## config.mk

```make
export PLATFORM = asap7
export DESIGN_NAME = vga_scan_controller
export DESIGN_NICKNAME = d
export VERILOG_FILES = /design/src/rtl/vga_scan_controller.sv
export SDC_FILE = /design/constraint.sdc
export NUM_CORES = 1
export LEC_CHECK = 0
export BUFFER_PORTS_ARGS = -buffer_cell BUFx2_ASAP7_75t_R
export CAP_MARGIN = 20
export CORE_ASPECT_RATIO = 0.8
export CORE_MARGIN = 2.5
export CORE_UTILIZATION = 25
export CORNER = WC
export CTS_BUF_LIST = BUFx2_ASAP7_75t_R
export CTS_CLUSTER_SIZE = 30
export DETAILED_ROUTE_END_ITERATION = 7
export GPL_TIMING_DRIVEN = 0
export PLACE_DENSITY = 0.5
export SETUP_SLACK_MARGIN = 5.0
export SYNTH_ARGS = -nofsm -noshare
export SYNTH_HDL_FRONTEND = slang
export SYNTH_SLANG_ARGS = --single-unit
```

## constraint.sdc

```tcl
# times in ps, capacitances in fF
create_clock -name clk -period 1160 [get_ports clk]
set_input_delay 116 -clock clk [delete_from_list [all_inputs] [get_ports clk]]
set_output_delay 116 -clock clk [all_outputs]
set_load 5 [all_outputs]
```

## src/rtl/vga_scan_controller.sv

```systemverilog
// 640x480@60 VGA scan generator: pixel divider, raster counters, image RAM addressing and a
// two-tick sync/colour pipeline. Optional macro IMG_BORDER_EN draws a white ring around the image.
module vga_scan_controller #(
  parameter int CLK_DIV    = 4,
  parameter int H_VIS      = 640,
  parameter int H_FP       = 16,
  parameter int H_SYNC     = 96,
  parameter int H_BP       = 48,
  parameter int V_VIS      = 480,
  parameter int V_FP       = 10,
  parameter int V_SYNC     = 2,
  parameter int V_BP       = 33,
  parameter int IMG_X0     = 256,
  parameter int IMG_Y0     = 176,
  parameter int SCALE_LOG2 = 2
) (
  input  logic       clk,
  input  logic       rst,
  input  logic [3:0] rVGA,
  input  logic [3:0] gVGA,
  input  logic [3:0] bVGA,
  output logic [9:0] vga_addr,
  output logic       hsync,
  output logic       vsync,
  output logic [3:0] vga_r,
  output logic [3:0] vga_g,
  output logic [3:0] vga_b,
  output logic       pix_tick,
  output logic       frame_start
);

  localparam int H_TOTAL = H_VIS + H_FP + H_SYNC + H_BP;
  localparam int V_TOTAL = V_VIS + V_FP + V_SYNC + V_BP;
  localparam int HW      = $clog2(H_TOTAL);
  localparam int VW      = $clog2(V_TOTAL);
  localparam int DW      = $clog2(CLK_DIV);
  localparam int IMG_W   = 32 << SCALE_LOG2;

  localparam logic [DW-1:0] DIV_LAST = DW'(CLK_DIV - 1);
  localparam logic [DW-1:0] DIV_PRE  = DW'(CLK_DIV - 2);

  localparam logic [HW-1:0] H_ACT  = HW'(H_VIS);
  localparam logic [HW-1:0] HS_BEG = HW'(H_VIS + H_FP);
  localparam logic [HW-1:0] HS_END = HW'(H_VIS + H_FP + H_SYNC);
  localparam logic [HW-1:0] H_LAST = HW'(H_TOTAL - 1);
  localparam logic [HW-1:0] X_BEG  = HW'(IMG_X0);
  localparam logic [HW-1:0] X_END  = HW'(IMG_X0 + IMG_W);

  localparam logic [VW-1:0] V_ACT  = VW'(V_VIS);
  localparam logic [VW-1:0] VS_BEG = VW'(V_VIS + V_FP);
  localparam logic [VW-1:0] VS_END = VW'(V_VIS + V_FP + V_SYNC);
  localparam logic [VW-1:0] V_LAST = VW'(V_TOTAL - 1);
  localparam logic [VW-1:0] Y_BEG  = VW'(IMG_Y0);
  localparam logic [VW-1:0] Y_END  = VW'(IMG_Y0 + IMG_W);

`ifdef IMG_BORDER_EN
  localparam logic [HW-1:0] X_RLO = HW'(IMG_X0 - 1);
  localparam logic [HW-1:0] X_RHI = HW'(IMG_X0 + IMG_W + 1);
  localparam logic [VW-1:0] Y_RLO = VW'(IMG_Y0 - 1);
  localparam logic [VW-1:0] Y_RHI = VW'(IMG_Y0 + IMG_W + 1);
`endif

  function automatic logic in_h(input logic [HW-1:0] c, input logic [HW-1:0] lo,
                                input logic [HW-1:0] hi);
    return (c >= lo) && (c < hi);
  endfunction

  function automatic logic in_v(input logic [VW-1:0] c, input logic [VW-1:0] lo,
                                input logic [VW-1:0] hi);
    return (c >= lo) && (c < hi);
  endfunction

  logic [DW-1:0] div_p0;
  logic [HW-1:0] h_cnt_p0;
  logic [VW-1:0] v_cnt_p0;

  logic          active_c, img_c, border_c, hs_c, vs_c;
  logic [9:0]    addr_c;

  logic          active_p1, img_p1, border_p1, hs_p1, vs_p1, vld_p1;

  // Stage 0: pixel divider and raster counters
  always_ff @(posedge clk) begin
    if (rst) begin
      div_p0      <= '0;
      pix_tick    <= 1'b0;
      frame_start <= 1'b0;
      h_cnt_p0    <= '0;
      v_cnt_p0    <= '0;
    end else begin
      div_p0      <= (div_p0 == DIV_LAST) ? '0 : div_p0 + DW'(1);
      pix_tick    <= (div_p0 == DIV_PRE);
      frame_start <= 1'b0;
      if (pix_tick) begin
        if (h_cnt_p0 == H_LAST) begin
          h_cnt_p0 <= '0;
          if (v_cnt_p0 == V_LAST) begin
            v_cnt_p0    <= '0;
            frame_start <= 1'b1;
          end else begin
            v_cnt_p0 <= v_cnt_p0 + VW'(1);
          end
        end else begin
          h_cnt_p0 <= h_cnt_p0 + HW'(1);
        end
      end
    end
  end

  // Offsets wrap outside the window but are only used when img_c holds
  always_comb begin
    active_c = (h_cnt_p0 < H_ACT) && (v_cnt_p0 < V_ACT);
    img_c    = in_h(h_cnt_p0, X_BEG, X_END) && in_v(v_cnt_p0, Y_BEG, Y_END);
    hs_c     = !in_h(h_cnt_p0, HS_BEG, HS_END);
    vs_c     = !in_v(v_cnt_p0, VS_BEG, VS_END);
    addr_c   = '0;
    if (img_c)
      addr_c = {5'((v_cnt_p0 - Y_BEG) >> SCALE_LOG2), 5'((h_cnt_p0 - X_BEG) >> SCALE_LOG2)};
`ifdef IMG_BORDER_EN
    border_c = ((h_cnt_p0 == X_RLO || h_cnt_p0 == X_END) && in_v(v_cnt_p0, Y_RLO, Y_RHI)) ||
               ((v_cnt_p0 == Y_RLO || v_cnt_p0 == Y_END) && in_h(h_cnt_p0, X_RLO, X_RHI));
`else
    border_c = 1'b0;
`endif
  end

  // Stage 1: window decode and RAM address
  always_ff @(posedge clk) begin
    if (rst) begin
      active_p1 <= 1'b0;
      img_p1    <= 1'b0;
      border_p1 <= 1'b0;
      hs_p1     <= 1'b1;
      vs_p1     <= 1'b1;
      vld_p1    <= 1'b0;
      vga_addr  <= '0;
    end else if (pix_tick) begin
      active_p1 <= active_c;
      img_p1    <= img_c;
      border_p1 <= border_c;
      hs_p1     <= hs_c;
      vs_p1     <= vs_c;
      vld_p1    <= 1'b1;
      vga_addr  <= addr_c;
    end
  end

  // Stage 2: blank colour and align it with sync at the pins
  always_ff @(posedge clk) begin
    if (rst) begin
      hsync <= 1'b1;
      vsync <= 1'b1;
      vga_r <= '0;
      vga_g <= '0;
      vga_b <= '0;
    end else if (pix_tick) begin
      hsync <= hs_p1;
      vsync <= vs_p1;
      if (vld_p1 && active_p1 && img_p1)
        {vga_r, vga_g, vga_b} <= {rVGA, gVGA, bVGA};
      else if (vld_p1 && active_p1 && border_p1)
        {vga_r, vga_g, vga_b} <= 12'hFFF;
      else
        {vga_r, vga_g, vga_b} <= 12'h000;
    end
  end

endmodule

```

==> results of run 1 <==
[power breakdown]
group / total, mW / switching (mW) / leakage (nW) / internal [mW]
Clock: 0.0185 / 0.0133 / 8.01 / 0.00517
Sequential: 0.0431 / 0.000217 / 137 / 0.0428
Combinational: 0.00379 / 0.00181 / 419 / 0.00156
Total: 0.0654 / 0.0153 / 564 / 0.0495
[cell families after synthesis]
logic type      share of synthesized area
flops                               0.409
simple gates                        0.245
compound gates                      0.219
xor+xnor                           0.0255
buf+inv                             0.102
[critical path, stage by stage, from the launching register on]
cell,delay (ps)
DFFHQNx1,118
OR5x1,108
NOR2x1,67
BUFx2,76
AND3x1,47
OA21x2,31
[per-stage QoR]
stage,hold slack [ps],util,instances,area (um2)
2_1_floorplan,89.1,-,288,37.8
3_3_place_gp,94.2,0.298,404,42.8
3_5_place_dp,93.0,0.298,404,42.8
4_1_cts,57.3,0.302,412,43.4
5_1_grt,52.2,0.302,412,43.4
6_report,59.2,0.302,412,43.4
[worst max path at each step]
stage | slack, ps | cells past startpoint | start | endpoint
2_1_floorplan | 743 | 7 | pix_tick | v_cnt_p0[7]
3_3_place_gp | 701 | 6 | pix_tick | h_cnt_p0[5]
3_5_place_dp | 702 | 6 | pix_tick | h_cnt_p0[5]
4_1_cts | 690 | 5 | h_cnt_p0[2] | h_cnt_p0[5]
5_1_grt | 673 | 5 | h_cnt_p0[2] | h_cnt_p0[5]
6_report | 687 | 5 | h_cnt_p0[2] | h_cnt_p0[5]
[registers in the layout, indices dropped and copies added (netlist names)]
name / cells
hsync: 1
vga_g: 4
vga_addr: 10
pix_tick: 1
frame_start: 1
vld_p1: 1
vs_p1: 1
hs_p1: 1
active_p1: 1
vsync: 1
vga_r: 4
img_p1: 1
v_cnt_p0: 10
vga_b: 4
h_cnt_p0: 10
div_p0: 2
[area by class of cell]
cell class / count / area [um2]
clock buffer: 7 / 0.510
timing repair buffer: 38 / 2.77
inverter: 46 / 2.01
fill: 681 / 100
buffer: 22 / 1.82
sequential: 53 / 15.5
multi-input combinational: 167 / 18.5
tap: 78 / 2.27
clock inverter: 1 / 0.0875
[metal layers]
metal,GRT usage,vias up
M7,0,-
M6,0,0
M5,0.00912,0
M4,0.0143,28
M3,0.0493,124
M2,0.0817,1361
M1,-,1056
[synthesized netlist by cell type, types with 5 or more instances]
cell	number
AND4x1	7
OA21x2	12
AO31x2	6
AND3x1	9
NAND2x1	8
INVx1	46
AO22x1	12
AOI211x1	10
OR3x1	10
BUFx2	19
AOI21x1	6
NOR2x1	8
AO21x1	13
AND2x2	32
OR4x1	11
OR5x1	5
DFFHQNx1	53
==> results_dict.tcl, run 1 <==
set metrics [dict create \
    cts_num_sinks 53 \
    dp_slack_ps 702 \
    grt_pass1_wl_um 1200 \
    drt-total-wl_um 777 \
    crit_path_end_kind "flip-flop" \
    cts_tree "built" \
    die_h_um 16.0 \
    critPathMaxFanout 10 \
    area_growth_syn_to_layout_pct 14.9 \
    finalSetupTns_ps 0 \
    vias 2569 \
    route.detailed.drc 0 \
    drt_first_pass_iters 2 \
    status "finished, final reports clean" \
    die_area_um2 300 \
    timing_hold_violations_final 0 \
    cts.clk_slew.worst_paths_ps 74 \
    ys_seq_area_frac 0.409 \
    final_max_slew_viol_count 0 \
    fp.coreArea_um2 144 \
    r2r_start "h_cnt_p0[2]" \
    grt_max_degree 16 \
    drive_gt1_frac 0.383 \
    hpwl_um 600 \
    yosysTopAreaCellShare 0.409 \
    r2r_setup_slack_ps 687 \
    cts_resized 0 \
    io_buffers 38 \
    m3_length_um 308 \
    fin_crit_sh 0.408 \
    syn-cell-area_um2 37.8 \
    track_usage 0.0313 \
    antenna_left 0 \
    die_w_um 18.7 \
    rows 39 \
    rsz0062_at_grt "false" \
    place_congestion 0.518 \
    critPathArrivalTime_ps 540 \
    crit_type "flip-flop to flip-flop" \
    initial_utilization 0.262 \
    start_kind "flip-flop" \
    final_cell_mix "64 x BUFx2, 53 x DFFHQNx1, 46 x INVx1" \
    synth_cell_type_count 26 \
    antenna_cells 0 \
    synth.area.top_cells "DFFHQNx1 41%, AND2x2 7.4%, INVx1 5.3%" \
    syn_area_per_cell_um2 0.131 \
    hold_buffers 0 \
    netlist_instances 288 \
    finalWorstSetupSlack_ps 687 \
    yosys_most_used_dff "DFFHQNx1" \
    fmax_ghz 2.11 \
    wl_per_cell_um 1.89 \
    htree_levels 2 \
    ys_seq_elements 53 \
    reg2reg_to "h_cnt_p0[5]" \
    skew_ps 10.6 \
    m4_length_um 64 \
    ir_worst_vdd_mv 0.384 \
    whs_path_depth 2 \
    io-pin-count 40 \
    top_layer "M5" \
    ys_async_sr_fraction 0 \
    root_buffer "BUFx2" \
    clk_latency_ps 90 \
    gr-total-overflow 0 \
    p_leak_nw 564 \
    fin_nets 347 \
    grt_pass1_vias 2317 \
    synth_top_area_cell "DFFHQNx1" \
    post-route-min-period_ps 473 \
    worstHoldStart "rst" \
    finalPower_uw 65.4 \
    ys_warn_count 1 \
    tightest_slew_ps 103 \
    relSlewSlack 0.678 \
    post-cts-setup-buffers 0 \
    setup_viol 0 \
    p_per_area_nw_per_um2 1510 \
    vias_per_cell 6.24 \
    clock_path_buffers 2 \
    wl_m2_um 376 \
    final_common_cell "BUFx2" \
    whs_endpoint "img_p1" \
    drt_iter0_drc 37 \
    crit_required_ps 1227 \
    numCtsBuffers 5 \
    synth_fp_nets 302 \
    maxCapViolations 0 \
    r2r_cells 5 \
    hp-class "input pin to flip-flop" \
]
Power figures use the tool's default switching activity.
==> inputs of run 2 (changes only) <==
--- a/config.mk
+++ b/config.mk
@@ -5,6 +5,7 @@
 export SDC_FILE = /design/constraint.sdc
 export NUM_CORES = 1
 export LEC_CHECK = 0
+export ABC_AREA = 1
 export BUFFER_PORTS_ARGS = -buffer_cell BUFx2_ASAP7_75t_R
 export CAP_MARGIN = 20
 export CORE_ASPECT_RATIO = 0.8
@@ -15,7 +16,7 @@
 export CTS_CLUSTER_SIZE = 30
 export DETAILED_ROUTE_END_ITERATION = 7
 export GPL_TIMING_DRIVEN = 0
-export PLACE_DENSITY = 0.5
+export PLACE_DENSITY = 0.51
 export SETUP_SLACK_MARGIN = 5.0
 export SYNTH_ARGS = -nofsm -noshare
 export SYNTH_HDL_FRONTEND = slang
==> constraint.sdc (replaced) <==
# times in ps, capacitances in fF
create_clock -name clk -period 415 [get_ports clk]
set_input_delay 41.5 -clock clk [delete_from_list [all_inputs] [get_ports clk]]
set_output_delay 41.5 -clock clk [all_outputs]
set_load 5 [all_outputs]
==> results_dict.tcl, run 2 <==
set metrics [dict create \
    ys_async_sr_fraction 0 \
    netlist_instances 310 \
    reg_top3 "h_cnt_p0: 10 flops, v_cnt_p0: 10 flops, vga_addr: 10 flops" \
    post-route-min-period_ps 389 \
    critPathSlowestCell "DFFHQNx1" \
    vias 2629 \
    io_buffers 38 \
    tightest_slew_ps 102 \
    synth_common_cells "53 x DFFHQNx1, 50 x INVx1, 35 x OA21x2, 34 x NAND2x1" \
    cts_tree "built" \
    p_per_area_nw_per_um2 4570 \
    initial_utilization 0.260 \
    hpwl_um 632 \
    whs_endpoint "v_cnt_p0[4]" \
    fin_crit_sh 0.937 \
    setup_viol 0 \
    fmax_ghz 2.57 \
    syn-cell-area_um2 39.0 \
    rsz0062_at_grt "false" \
    grt_max_degree 20 \
    io-pin-count 40 \
    clk_latency_ps 95 \
    vias_per_cell 5.84 \
    skew_ps 10.7 \
    fp.coreArea_um2 150 \
    finalWorstSetupSlack_ps 26.0 \
    syn_area_per_cell_um2 0.126 \
    area_growth_syn_to_layout_pct 17.4 \
    gr-total-overflow 0 \
    worstHoldStart "rst" \
    ys_warn_count 1 \
    finalSetupTns_ps 0 \
    synth.area.top_cells "DFFHQNx1 40%, OA21x2 9.2%, NAND2x1 7.6%" \
    place_congestion 0.531 \
    track_usage 0.0338 \
    post-synth-top-count-cell "DFFHQNx1" \
    ys_seq_area_frac 0.396 \
    drt-total-wl_um 833 \
    whs_ps 9.46 \
    crit_family "simple AND/OR/NAND/NOR gates" \
    hp-class "input pin to flip-flop" \
    ir_worst_vdd_mv 1.33 \
    synth_fp_nets 324 \
    die_area_um2 307 \
    root_buffer "BUFx2" \
    r2r_setup_slack_ps 26 \
    final_max_slew_viol_count 0 \
    critPathArrivalTime_ps 465 \
    worstPathCellList "NOR3x2, NAND2x2, NOR2x2, NAND2x2, INVx3, NAND2x2, AND2x4" \
    max_stage_delay_ps 124 \
    antenna_cells 0 \
    path_common_cell "NAND2x2" \
    die_h_um 16.2 \
    whs_path_depth 3 \
    cts_num_sinks 53 \
    r2r_start "h_cnt_p0[1]" \
    relSlewSlack 0.680 \
    fin_nets 383 \
    numCtsBuffers 5 \
    crit_type "flip-flop to flip-flop" \
    finalPower_uw 209 \
    start_kind "flip-flop" \
    grt_pass1_wl_um 1310 \
    antenna_left 0 \
    drt_iter0_drc 24 \
    synth_cell_type_count 30 \
    die_w_um 19.0 \
    final_cell_mix "69 x BUFx2, 53 x DFFHQNx1, 50 x INVx1" \
    status "finished, final reports clean" \
    ys_seq_elements 53 \
    dp_slack_ps 28.3 \
    crit_required_ps 491 \
    r2r_cells 7 \
    route.detailed.drc 0 \
    timing_hold_violations_final 0 \
    drive_gt1_frac 0.365 \
    synth_top_area_cell "DFFHQNx1" \
    clock_path_buffers 2 \
    maxCapViolations 0 \
    cts.clk_slew.worst_paths_ps 79 \
    p_leak_nw 578 \
    final_common_cell "BUFx2" \
    reg2reg_to "v_cnt_p0[5]" \
    rows 40 \
    grt_pass1_vias 2476 \
    wl_per_cell_um 1.85 \
    yosys_most_used_dff "DFFHQNx1" \
    yosysTopAreaCellShare 0.396 \
    crit_buf_inv 1 \
    htree_levels 2 \
    crit_path_end_kind "flip-flop" \
    critPathMaxFanout 8 \
    drt_first_pass_iters 2 \
]
==> run 2: changes by cell type after synthesis, sizes merged, moves of 9 or more <==
cell	previous run	this run
OR4	11	1
AOI211	10	1
NAND2	8	37
OA21	12	35
AO22	12	0
AOI21	6	21
AND2	32	10
NOR2	8	23
==> run 2: worst max-delay path by stage <==
stage | from | to | slack [ps] | cells after the start
global route | h_cnt_p0[8] | v_cnt_p0[5] | 6 | 7
global placement | h_cnt_p0[8] | v_cnt_p0[5] | 30 | 7
CTS | pix_tick | pix_tick | 11 | 3
finish | h_cnt_p0[1] | v_cnt_p0[5] | 26 | 7
floorplan | h_cnt_p0[8] | v_cnt_p0[5] | 52 | 7
detailed placement | h_cnt_p0[8] | v_cnt_p0[5] | 28 | 7
==> run 2: layout make-up <==
cell class	count	area, um2
Fill cell	712	104
Multi-Input combinational cell	188	19.8
Sequential cell	53	15.5
Timing Repair Buffer	53	3.86
Inverter	53	2.41
Tap cell	80	2.33
Buffer	15	1.33
Clock buffer	5	0.365
Clock inverter	3	0.219
==> run 2: worst register-to-register path, stage delays in order (launching register included) <==
cell      delay (ps)
DFFHQNx1         124
NOR3x2            44
NAND2x2           42
NOR2x2            48
NAND2x2           39
INVx3             22
NAND2x2           20
AND2x4            30
==> run 2: stage by stage <==
step | utilization | std cells | area [um2]
2_1_floorplan | - | 310 | 39.0
3_3_place_gp | 0.294 | 428 | 44.1
3_5_place_dp | 0.294 | 428 | 44.1
4_1_cts | 0.305 | 449 | 45.7
5_1_grt | 0.306 | 450 | 45.8
6_report | 0.306 | 450 | 45.8
==> run 2: metal layers <==
metal | track usage | up-vias | wire length (um)
M7 | 0 | - | 0
M6 | 0 | 0 | 0
M5 | 0.00756 | 0 | 18
M4 | 0.0167 | 21 | 54
M3 | 0.0575 | 87 | 340
M2 | 0.0836 | 1410 | 420
M1 | - | 1111 | -
==> run 2: power breakdown <==
part,leakage [nW],internal [mW],switching (mW)
registers,139,0.124,0.00142
logic,431,0.0127,0.0174
clock network,7.90,0.0123,0.0404
==> run 2: logic make-up after synthesis <==
logic type / share of synthesized area
xor+xnor: 0.00411
compound gates: 0.207
simple gates: 0.295
buf+inv: 0.0972
flops: 0.396
==> run 2: timing repair <==
| action | CTS | global route |
|---|---|---|
| cloned | 0 | 0 |
| hold buffers | 14 | 0 |
| pin swaps | 0 | 3 |
| hold endpoints to repair | 16 | 0 |
| setup endpoints to repair | 1 | 2 |
| resized for setup | 0 | 2 |
| setup buffers | 0 | 1 |
==> inputs of run 3 (changes only) <==
--- a/config.mk
+++ b/config.mk
@@ -12,7 +12,7 @@
 export CORE_MARGIN = 2.5
 export CORE_UTILIZATION = 25
 export CORNER = WC
-export CTS_BUF_LIST = BUFx2_ASAP7_75t_R
+export CTS_BUF_LIST = BUFx4_ASAP7_75t_R BUFx8_ASAP7_75t_R
 export CTS_CLUSTER_SIZE = 30
 export DETAILED_ROUTE_END_ITERATION = 7
 export GPL_TIMING_DRIVEN = 0
==> results_dict.tcl, run 3 (same netlist as run 2, synthesis figures left out) <==
set metrics [dict create \
    final_max_slew_viol_count 0 \
    crit_type "flip-flop to flip-flop" \
    m3_length_um 329 \
    whs_path_depth 3 \
    rsz0062_at_grt "false" \
    whs_endpoint "vga_g[0]" \
    drt_first_pass_iters 2 \
    rows 40 \
    antenna_cells 0 \
    final_cell_mix "57 x BUFx2, 53 x DFFHQNx1, 50 x INVx1" \
    fin_nets 376 \
    root_buffer "BUFx4" \
    clk_latency_ps 90 \
    area_growth_syn_to_layout_pct 16.6 \
    route.detailed.drc 0 \
    hpwl_um 632 \
    r2r_cells 7 \
    cts_tree "built" \
    fp.coreArea_um2 150 \
    status "finished, final reports clean" \
    m4_length_um 55 \
    tightest_slew_ps 111 \
    finalPower_uw 220 \
    finalSetupTns_ps 0 \
    cts.clk_slew.worst_paths_ps 44 \
    htree_levels 2 \
    clock_path_buffers 2 \
    wl_per_cell_um 1.84 \
    antenna_left 0 \
    p_leak_nw 576 \
    crit_required_ps 485 \
    start_kind "flip-flop" \
    io_buffers 38 \
    io-pin-count 40 \
    maxCapViolations 0 \
    top_layer "M5" \
    vias_per_cell 5.81 \
    numCtsBuffers 5 \
    post-route-min-period_ps 389 \
    hp-class "input pin to flip-flop" \
    drt_iter0_drc 17 \
    vias 2574 \
    place_congestion 0.531 \
    p_per_area_nw_per_um2 4840 \
    ir_worst_vdd_mv 1.63 \
    fin_util 0.303 \
    crit_path_start "h_cnt_p0[0]" \
    grt_pass1_wl_um 1280 \
    grt_max_degree 20 \
    die_area_um2 307 \
    timing_hold_violations_final 0 \
    cts_num_sinks 53 \
    drt-total-wl_um 815 \
    grt_pass1_vias 2410 \
    fillers 714 \
    r2r_setup_slack_ps 26 \
    gr-total-overflow 0 \
    skew_ps 6.87 \
    ff_latch_area_um2 15.5 \
    critPathArrivalTime_ps 459 \
    track_usage 0.0332 \
    fmax_ghz 2.57 \
    r2r_start "h_cnt_p0[0]" \
    reg_top3 "h_cnt_p0: 10 flops, v_cnt_p0: 10 flops, vga_addr: 10 flops" \
    drive_gt1_frac 0.350 \
    initial_utilization 0.260 \
    crit_path_end_kind "flip-flop" \
    multi_input_comb_area_um2 19.8 \
    die_w_um 19.0 \
    wl_m2_um 409 \
    setup_viol 0 \
    die_h_um 16.2 \
    relSlewSlack 0.652 \
    final_common_cell "BUFx2" \
    fin_crit_sh 0.937 \
    worstHoldStart "gVGA[0]" \
    reg2reg_to "v_cnt_p0[5]" \
    critPathMaxFanout 8 \
]
==> run 3: worst max path at each step <==
stage | to | slack (ps) | depth (start not counted)
after global routing | v_cnt_p0[5] | 6 | 7
after CTS | v_cnt_p0[5] | 23 | 7
after global placement | v_cnt_p0[5] | 30 | 7
after floorplan | v_cnt_p0[5] | 52 | 7
after detailed placement | v_cnt_p0[5] | 28 | 7
final | v_cnt_p0[5] | 26 | 7
==> run 3: layout make-up <==
cell class / instances / share of cell area
Buffer: 15 / 0.0292
Clock buffer: 6 / 0.0151
Clock inverter: 2 / 0.00353
Inverter: 53 / 0.0526
Multi-Input combinational cell: 188 / 0.435
Sequential cell: 53 / 0.340
Tap cell: 80 / 0.0513
Timing Repair Buffer: 46 / 0.0737
==> run 3: power breakdown <==
part / leakage (nW) / switching [mW] / total [mW] / internal, mW
clock: 14.0 / 0.0399 / 0.0652 / 0.0253
combinational: 423 / 0.0169 / 0.0293 / 0.0119
sequential: 139 / 0.00154 / 0.126 / 0.124
==> run 3: per-layer routing <==
metal	track usage	vias to the layer above
M7	0	-
M6	0	0
M4	0.0167	19
M3	0.0549	88
M1	-	1097
M5	0.00782	0
M2	0.0833	1370
==> run 3: stage by stage <==
step | instances | area (um2) | hold slack [ps] | setup WS [ps]
after floorplan | 310 | 39.0 | 80.7 | 52.1
after global placement | 428 | 44.1 | 85.0 | 30.2
after detailed placement | 428 | 44.1 | 86.4 | 28.3
after CTS | 436 | 45.0 | 2.94 | 23.0
after global routing | 443 | 45.5 | 0.124 | 6.18
final | 443 | 45.5 | 8.24 | 26.1
==> run 3: critical path, stage by stage, from the launching register on <==
cell and delay (ps):
DFFHQNx1 119, NOR3x2 49, NAND2x2 42, NOR2x2 49
NAND2x2 38, INVx3 21, NAND2x2 20, AND2x4 30
==> run 3: what timing repair did <==
action                                 4_1_cts  5_1_grt
setup buffers                                0        1
setup endpoints to repair                    1        1
hold buffers                                 1        6
endpoints found under the hold margin        1        6
gates resized for setup                      0        0
